### config.mk
export PLATFORM = asap7
export DESIGN_NAME = fetch_sequencer_flat
export DESIGN_NICKNAME = d
export VERILOG_FILES = /design/src/rtl/fetch_sequencer_if.sv /design/src/rtl/fetch_sequencer.sv /design/src/flat_wrapper.sv
export SDC_FILE = /design/constraint.sdc
export NUM_CORES = 1
export LEC_CHECK = 0
export ABC_AREA = 1
export BUFFER_PORTS_ARGS = -buffer_cell BUFx4_ASAP7_75t_R
export CAP_MARGIN = 30
export CORE_MARGIN = 1
export CORE_UTILIZATION = 60
export CORNER = BC
export CTS_BUF_LIST = BUFx2_ASAP7_75t_R BUFx4_ASAP7_75t_R BUFx8_ASAP7_75t_R
export DETAILED_ROUTE_END_ITERATION = 12
export GPL_TIMING_DRIVEN = 0
export PLACE_DENSITY_LB_ADDON = 0.3
export SLEW_MARGIN = 25
export SYNTH_ARGS = -nofsm -noshare
export SYNTH_HDL_FRONTEND = slang
export SYNTH_SLANG_ARGS = --single-unit
### constraint.sdc
# times in ps, capacitances in fF
create_clock -name clk -period 355 [get_ports clk]
set_input_delay 71 -clock clk [delete_from_list [all_inputs] [get_ports clk]]
set_output_delay 71 -clock clk [all_outputs]
set_load 0.5 [all_outputs]
### src/rtl/fetch_sequencer_if.sv
// fetch_sequencer_if: control bus between the run sequencer and the fetch stage
interface fetch_sequencer_if #(
    parameter int A = 10
) ();
    logic         if_reset;
    logic         if_halt;
    logic [A-1:0] if_addr;
    logic         halt_req;
    modport master (output if_reset, if_halt, if_addr, input halt_req);
    modport slave  (input if_reset, if_halt, if_addr, output halt_req);
endinterface

### src/rtl/fetch_sequencer.sv
// fetch_sequencer: runs the fetch stage through N programs, timing each run and draining between them
module fetch_sequencer #(
    parameter int             A           = 10,
    parameter int             N           = 3,
    parameter logic [N*A-1:0] START_ADDRS = '0,
    parameter int             CW          = 16,
    parameter logic [CW-1:0]  MAX_CYC     = 16'hFFFF,
    parameter int             DRAIN_CYC   = 3
) (
    input  logic                clk,
    input  logic                reset,
    input  logic                start,
    fetch_sequencer_if.master   fif,
    output logic [2:0]          prog_idx,
    output logic                prog_done,
    output logic                timeout,
    output logic [CW-1:0]       last_cycles,
    output logic                seq_done
);
    localparam logic [2:0] IDLE = 3'd0, LOAD = 3'd1, RUN = 3'd2, DRAIN = 3'd3, DONE = 3'd4;
    localparam int DW = $clog2(DRAIN_CYC + 1);
    localparam logic [DW-1:0] DLAST = DW'(DRAIN_CYC - 1);
    localparam logic [CW-1:0] CLAST = MAX_CYC - 1'b1;
    localparam logic [2:0] NLAST = 3'(N - 1);
    logic [2:0]    state;
    logic [CW-1:0] cnt;
    logic [DW-1:0] dcnt;
    assign fif.if_reset = state == LOAD;
    assign fif.if_halt  = state == IDLE || state == DRAIN || state == DONE;
    assign fif.if_addr  = START_ADDRS[int'(prog_idx)*A +: A];
    assign seq_done     = state == DONE;
    always_ff @(posedge clk or posedge reset) begin
        if (reset) begin
            state       <= IDLE;
            prog_idx    <= '0;
            cnt         <= '0;
            dcnt        <= '0;
            last_cycles <= '0;
            timeout     <= 1'b0;
            prog_done   <= 1'b0;
        end else begin
            prog_done <= 1'b0;
            case (state)
                IDLE, DONE: if (start) begin
                    state    <= LOAD;
                    prog_idx <= '0;
                end
                LOAD: begin
                    cnt   <= '0;
                    state <= RUN;
                end
                RUN: if (fif.halt_req || cnt == CLAST) begin
                    // halt_req takes priority over a budget expiring on the same cycle
                    last_cycles <= fif.halt_req ? cnt + 1'b1 : MAX_CYC;
                    timeout     <= !fif.halt_req;
                    dcnt        <= '0;
                    prog_done   <= DRAIN_CYC == 1;
                    state       <= DRAIN;
                end else begin
                    cnt <= cnt + 1'b1;
                end
                DRAIN: if (dcnt == DLAST) begin
                    state    <= prog_idx == NLAST ? DONE : LOAD;
                    prog_idx <= prog_idx == NLAST ? prog_idx : prog_idx + 3'd1;
                end else begin
                    dcnt      <= dcnt + 1'b1;
                    prog_done <= dcnt + 1'b1 == DLAST;
                end
                default: state <= IDLE;
            endcase
        end
    end
endmodule

### src/flat_wrapper.sv
// flat-port wrapper written by rule: the top's interface ports become plain ports
module fetch_sequencer_flat 
#(
    parameter int             A           = 10,
    parameter int             N           = 3,
    parameter logic [N*A-1:0] START_ADDRS = '0,
    parameter int             CW          = 16,
    parameter logic [CW-1:0]  MAX_CYC     = 16'hFFFF,
    parameter int             DRAIN_CYC   = 3
)
  (clk, reset, start, prog_idx, prog_done, timeout, last_cycles, seq_done, fif_if_reset, fif_if_halt, fif_if_addr, fif_halt_req);
  fetch_sequencer_if #(.A(A)) fif_i ();
  input  logic clk;
  input  logic reset;
  input  logic start;
  output logic [2:0] prog_idx;
  output logic prog_done;
  output logic timeout;
  output logic [CW-1:0] last_cycles;
  output logic seq_done;
  output wire logic [$bits(fif_i.if_reset)-1:0] fif_if_reset;
  output wire logic [$bits(fif_i.if_halt)-1:0] fif_if_halt;
  output wire logic [$bits(fif_i.if_addr)-1:0] fif_if_addr;
  input wire logic [$bits(fif_i.halt_req)-1:0] fif_halt_req;
  assign fif_if_reset = fif_i.if_reset;
  assign fif_if_halt = fif_i.if_halt;
  assign fif_if_addr = fif_i.if_addr;
  assign fif_i.halt_req = fif_halt_req;
  fetch_sequencer #(.A(A), .N(N), .START_ADDRS(START_ADDRS), .CW(CW), .MAX_CYC(MAX_CYC), .DRAIN_CYC(DRAIN_CYC)) u_core (.clk(clk), .reset(reset), .start(start), .fif(fif_i), .prog_idx(prog_idx), .prog_done(prog_done), .timeout(timeout), .last_cycles(last_cycles), .seq_done(seq_done));
endmodule
### Word-level counts from Yosys, hierarchy flattened

Index checks and enable logic that the tools add are counted.

* output and inout port bits: 34
* register bits after elaboration: 42
* bits of input ports: 4
* logic and storage cells: 57

* multiplexer cells: 17
* shifts and indexed selects: 1
* reduce and logical (&&, ||, !) cells: 14
* $mul: 1
* add/subtract/negate cells: 3
* equal/unequal tests: 14

Operator list (count)
* $mux 16: 2
* $pmux 16 s2: 1
* $shiftx 30x32->10 const A: 1
* $mux 3: 7
* $add 16x1->16 const B: 1
* $eq 16x16->1 const B: 1
* $pmux 3 s4: 1
* $ne 2x2->1 const B: 5
* $eq 3x2->1 const B: 3
* $mul 3x3->6 const B: 1
* $pmux 3 s2: 1
* $reduce_and 3->1: 2
* $reduce_bool 2->1: 3
* $eq 2x2->1 const B: 2
* $mux 2: 2
* $pmux 2 s2: 1
* $reduce_and 2->1: 2
* $reduce_and 4->1: 1
* $add 3x1->3 const B: 1
* $eq 3x1->1 const B: 1
* $eq 3x3->1 const B: 1
* $logic_not 3->1: 1
* $logic_or 1x1->1: 3
* $add 2x1->2 const B: 1
* 4 further kinds: 5

### Depth between registers and ports, before layout

Gate-level depths: netlist of run 1.

* depth in word-level cells: 4
* mapped depth: 9
* gate-level depth less buffers: 8

### Worst setup path after synthesis of run 1

Ideal clock, no wire load.

* kind: register to register
* start: register u_core.cnt[4]
* end: register u_core.cnt[11]
* required time: 339.9 ps
* arrival: 178.4 ps
* setup time: 15.1 ps
* slack: 161.5 ps
* period minus slack after synthesis: 193.5 ps
* stages on the path, launching flop included: 9
* cell sequence: DFFASRHQNx1 NOR2x2 NAND2x2 NOR2x2 AOI21x1 AND2x2 BUFx6f INVx4 OAI21x1

* word-level cells in the longest chain between the ends: 4
* elaborated cells between the ends (all ways): 7
* those cells by class: add/sub: 1; eq/ne: 2; mux: 2; reduce/logical: 2

RTL lines
* start: declaration: line fetch_sequencer.sv:26 `logic [CW-1:0] cnt;`
* start signal: assignment: line fetch_sequencer.sv:60 `cnt <= cnt + 1'b1;`
* branches (longest 4 deep; another with $add 16x1->16)

Several ways; the timed one is not identified. The select of a mux whose other input is x is not followed.
A chain may end at the register's enable or synchronous reset.

### Final worst setup path of run 1

* start: register u_core.state[0]
* end: output fif_if_halt

* word-level cells in the longest chain between the ends: 3
* elaborated cells between the ends (all ways): 5
* those cells by class: eq/ne: 2; reduce/logical: 3

RTL lines
* start: declaration: line fetch_sequencer.sv:25 `logic [2:0] state;`
* start signal: assignment: line fetch_sequencer.sv:63 `state <= prog_idx == NLAST ? DONE : LOAD;`
* $eq 3x2->1 or $logic_not 3->1 (tied branches): line fetch_sequencer.sv:29 `assign fif.if_halt = state == IDLE || state == DRAIN || state == DONE;`
* $logic_or 1x1->1: line fetch_sequencer.sv:29
* $logic_or 1x1->1 (*): line fetch_sequencer.sv:29
* end: declaration: line flat_wrapper.sv:22 `output wire logic [$bits(fif_i.if_halt)-1:0] fif_if_halt;`

Every way passes the cells marked *; elsewhere a longest branch is shown, timed or not.

==> reports/qor.csv, run 1 <==
metric;value;unit
status;complete, no violations;
Final Critical Period;261;ps
commonest cells after routing, fill and taps aside;46 x INVx1, 42 x DFFASRHQNx1, 42 x TIEHIx1;
Num CTS Buffers;5;
HP Class;flop to flop;
width of the die;9.69;µm
Post-CTS Setup Repair Bufs;0;
post-place setup slack;140;ps
TritonCTS clock tree;done;
sw frac;41.8;%
drc violations;0;
Max-Cap Viols;0;
layer with the highest usage;M2;
Final TNS setup;0;ps
sw power;339;µW
sequential-to-total area share from yosys stat;44.9;%
Clock Skews;4.33;ps
grt ovf;0;
buffers added on ports;27;
PwrDens;18900;nW/µm²
Final Core Density;74.2;%
CP max-delay cell;DFFASRHQNx1;
diodes inserted;0;
RePlAce Congestion;0.537;
synthesized flop and latch total;42;
Clock Path Buffers;2;
vias in the first global route;2137;
# hold bufs at CTS;0;
pin count of the biggest net entering global routing;43;
Gate power share;53.4;%
synth unique cells;27;
cells on worst reg2reg path;7;
Achievable Freq;3830;MHz
row count;28;
CTS Root Cell;BUFx2;
max-slew violation count;0;
final net count;345;
# clock sinks;42;
fraction of layout cells with a size suffix above 1;24.9;%
post-DR vias/cell;5.64;
Global Route Usage Sum;7.86;%
Clock Latency Late Sink;40;ps
Initial Utilization;61.6;%
Worst-Margin Slew;144;ps
CP endpoint kind;output pin;
Die Span Y;9.69;µm
crit share post-route;73.6;%
area of the core;57.6;µm²
Iter 0 DRT Violations;6;
crit-path cells;INVx1 > AND3x1 > BUFx2 > INVx1 > NAND2x1 > BUFx4;
VDD IR-drop max;4.14;mV
M2 Usage GRT;16.8;%
ys async rst share;100;%
power share of the clock group;11.5;%
Crit Path Class;flop to output pin;
Crit path top cell by count;INVx1;
DR pass1 iterations;3;
setup-violating endpoint count in the final report;0;
DP HPWL;429;µm
clk slew on worst S/H paths;26;ps
die area;93.9;µm²
Main synth FF type;DFFASRHQNx1;
fin worst setup slack;93.7;ps
P_int;471;µW
Synthesis Warnings;1;
grt M4 use;2.70;%
Arr. time, crit path;190;ps
first-pass GRT wire length;922;µm
Worst slew margin;55.0;%
Post-DRT Antenna Nets;0;
Synth Instances;257;
WP data required;284;ps
Max FO, Critical Path;9;
final-report hold violation count;0;
Lkg Pwr;0.0202;µW
io pins;38;
hold depth;1;
Flop pwr share;35.1;%
Synth-to-Final Area Change;20.5;%
most common cell after layout, fill and taps aside;INVx1;
routed vias;2245;
cts repair resizes;0;
Routed WL;548;µm
cell area after synthesis;35.5;µm²
routed length per instance;1.38;µm
synthesized area per cell;0.138;µm²
RSZ-0062 raised after global routing;false;
CP Launch Type;flop;
CTS H-tree lvls;2;
crit-path max cell delay;52;ps
M3 global-route usage;16.2;%
synthesized netlist by cell type, drive strengths merged (2+ instances only):
cell type	n	area, µm²
AOI21	13	1.52
AND3	8	0.700
OA21	3	0.306
BUF	15	1.25
OAI21	24	2.80
INV	52	2.45
XOR2	12	1.92
AND2	5	0.437
AOI22	9	1.31
NOR2	25	2.36
DFFASRHQN	42	15.9
AO21	4	0.350
OR2	2	0.175
NAND2	37	3.35
per-layer routing:
| metal | routed length (µm) | vias up |
|---|---|---|
| M7 | 0 | - |
| M1 | - | 891 |
| M4 | 49 | 26 |
| M6 | 0 | 0 |
| M2 | 200 | 1216 |
| M5 | 27 | 0 |
| M3 | 271 | 112 |
state kept, by name (all words and copies together) (netlist names):
signal              flops
u_core.cnt             16
u_core.dcnt             2
u_core.last_cycles     16
u_core.prog_done        1
u_core.prog_idx         3
u_core.state            3
u_core.timeout          1
critical path: cells and delay by family, from the launching register on:
| kind | cells | cell delay (ps) |
|---|---|---|
| and+or+nand+nor | 2 | 28 |
| DFF | 1 | 52 |
| buffers and inverters | 4 | 71 |
power groups by stage:
stage               clock network (µW)  logic [µW]  registers [µW]
global route                      99.1         454             288
floorplan                            0         320             283
finish                            93.2         432             284
detailed placement                   0         434             289
global placement                     0         429             288
CTS                               94.9         435             284
final timing paths:
path,from,endpoint,slack [ps]
setup / recovery,u_core.state[0],fif_if_halt,94
hold / removal,u_core.last_cycles[3],u_core.last_cycles[3],38
setup reg to reg,u_core.cnt[4],u_core.cnt[1],139
hold reg to reg,u_core.last_cycles[3],u_core.last_cycles[3],38
max in group asynchronous,reset,u_core.last_cycles[15],262
min in group asynchronous,reset,u_core.last_cycles[5],57
per-stage QoR:
step                      instances  total power (µW)  hold slack, ps  instance area, µm²
final                           398               809            38.3                42.7
after global routing            398               841            39.5                42.7
after CTS                       398               814            38.8                42.7
after detailed placement        390               723            38.7                42.1
after global placement          390               716            38.4                42.0
after floorplan                 307               603            37.2                37.7
cell families after synthesis:
logic type,share of synthesized area (%)
AND/OR/NAND/NOR,20.8
buffers and inverters,10.4
AO/OA/AOI/OAI,17.7
flip-flops,44.9
XOR/XNOR,5.88
other,0.247
area by class of cell:
type	count	area, µm²
Clock inverter	1	0.0583
Tie cell	52	2.27
Sequential cell	42	15.9
Buffer	15	1.25
Tap cell	56	1.63
Fill cell	323	14.8
Multi-Input combinational cell	146	15.8
Inverter	52	2.46
Clock buffer	7	0.612
Timing Repair Buffer	27	2.76
(Power assumes the default switching activity.)
==> run 2: changes to the inputs <==
CORE_UTILIZATION = 59   (was 60)
clock period = 270 ps   (was 355 ps; I/O delays follow)
==> run 2 against run 1 <==
Compared with the run above: worst hold slack lost 5.1 ps; critical path depth unchanged; first-iteration DRC count rose to 5.2 times the previous value; clock power rose by 31%; final area is the same; global-route usage is 0.42 points lower; register-to-register slack worse by 86 ps; final cell count did not move; via count fell by 0.94%; sequential power up 31%; clock skew shrank 0.073 ps; die area up 1.3%; critical endpoint unchanged.
==> reports/qor.csv, run 2 (synthesis results as in run 1) <==
metric;value;unit
cells on worst reg2reg path;7;
Achievable Freq;4110;MHz
post-DR vias/cell;5.59;
commonest cells after routing, fill and taps aside;46 x INVx1, 42 x DFFASRHQNx1, 42 x TIEHIx1;
routed vias;2224;
vias in the first global route;2133;
Clock Skews;4.26;ps
Crit Path Class;flop to output pin;
max-slew violation count;0;
DP HPWL;421;µm
drc violations;0;
area of the core;58.4;µm²
Clock Latency Late Sink;40;ps
first-pass GRT wire length;930;µm
width of the die;9.75;µm
setup-violating endpoint count in the final report;0;
Top delay family on crit path;buffers and inverters;
Finished Cell Area;42.7;µm²
WP buf/inv;4;
# hold bufs at CTS;0;
HP Class;input port to flop;
Max FO, Critical Path;9;
die area;95.1;µm²
final-report hold violation count;0;
reg-to-reg setup timing slack;53;ps
post-place setup slack;59.0;ps
Num CTS Buffers;5;
Post-CTS Setup Repair Bufs;0;
Max-Cap Viols;0;
hold depth;3;
diodes inserted;0;
status;complete, no violations;
CTS H-tree lvls;2;
VDD IR-drop max;5.53;mV
min-delay src;start;
io pins;38;
CP Launch Type;flop;
crit-path max cell delay;52;ps
fin worst setup slack;26.5;ps
WP data required;216;ps
Iter 0 DRT Violations;31;
Crit path top cell by count;INVx1;
Synth-to-Final Area Change;20.5;%
layer with the highest usage;M2;
DR pass1 iterations;3;
CP endpoint kind;output pin;
Final TNS setup;0;ps
RePlAce Congestion;0.523;
Worst slew margin;54.6;%
Arr. time, crit path;190;ps
M3 global-route usage;15.1;%
Routed WL;545;µm
Die Span Y;9.75;µm
Pwr Total;1060;µW
row count;28;
Largest regs;u_core.cnt: 16 flops, u_core.last_cycles: 16 flops;
M2 Usage GRT;16.6;%
crit share post-route;90.2;%
Initial Utilization;60.8;%
grt ovf;0;
Global Route Usage Sum;7.44;%
reg2reg start;u_core.cnt[4];
crit-path cells;INVx1 > AND3x1 > BUFx2 > INVx1 > NAND2x1 > BUFx4;
CP max-delay cell;DFFASRHQNx1;
Worst-Margin Slew;145;ps
Final Critical Period;244;ps
Hold Path Sink;u_core.state[1];
pin count of the biggest net entering global routing;43;
Post-DRT Antenna Nets;0;
RR Endpoint;u_core.cnt[6];
RSZ-0062 raised after global routing;false;
Lkg Pwr;0.0202;µW
final net count;345;
clk slew on worst S/H paths;26;ps
fraction of layout cells with a size suffix above 1;24.9;%
routed length per instance;1.37;µm
PwrDens;24900;nW/µm²
grt M4 use;2.45;%
buffers added on ports;27;
most common cell after layout, fill and taps aside;INVx1;
TritonCTS clock tree;done;
# clock sinks;42;
DP Area;42.1;µm²
CTS Root Cell;BUFx2;
Clock Path Buffers;2;
cts repair resizes;0;
run 2: worst max path at each step:
stage,start,end,slack (ps),cells after the start
5_1_grt,u_core.state[1],fif_if_halt,18,6
3_5_place_dp,u_core.cnt[4],u_core.cnt[2],59,7
4_1_cts,u_core.state[1],fif_if_halt,26,6
2_1_floorplan,u_core.cnt[4],u_core.cnt[11],76,8
3_3_place_gp,u_core.cnt[4],u_core.cnt[10],62,7
6_report,u_core.state[1],fif_if_halt,26,6
run 2: final cells by class:
class / count / area, µm²
repair buffers: 27 / 2.76
fillers: 326 / 15.6
clock buffers: 7 / 0.612
well taps: 56 / 1.63
flip-flops and latches: 42 / 15.9
plain buffers: 15 / 1.25
clock inverters: 1 / 0.0583
multi-input cells: 146 / 15.8
tie cells: 52 / 2.27
inverters: 52 / 2.46
run 2: metal layers:
| metal | routed length, µm | vias to the layer above | part of all wire, % |
|---|---|---|---|
| M1 | - | 891 | - |
| M2 | 208 | 1191 | 38 |
| M3 | 278 | 114 | 51 |
| M4 | 43 | 28 | 7.9 |
| M5 | 15 | 0 | 2.8 |
| M6 | 0 | 0 | 0 |
| M7 | 0 | - | 0 |
run 2: power breakdown:
part	leakage (µW)	internal, µW	switching [µW]
logic	0.0151	263	305
clock network	0.000446	47.7	74.6
registers	0.00462	308	64.3
run 2: through the flow:
stage	std cells	hold slack [ps]	utilization [%]
CTS	398	32.6	73.2
global route	398	30.9	73.2
finish	398	33.1	73.2
global placement	390	38.4	72.0
detailed placement	390	38.8	72.1
floorplan	307	37.2	-
run 2: tightest hold or removal path, cell delays in order:
cell and delay [ps]:
BUFx4 16, NOR2x1 10, AOI21x1 7
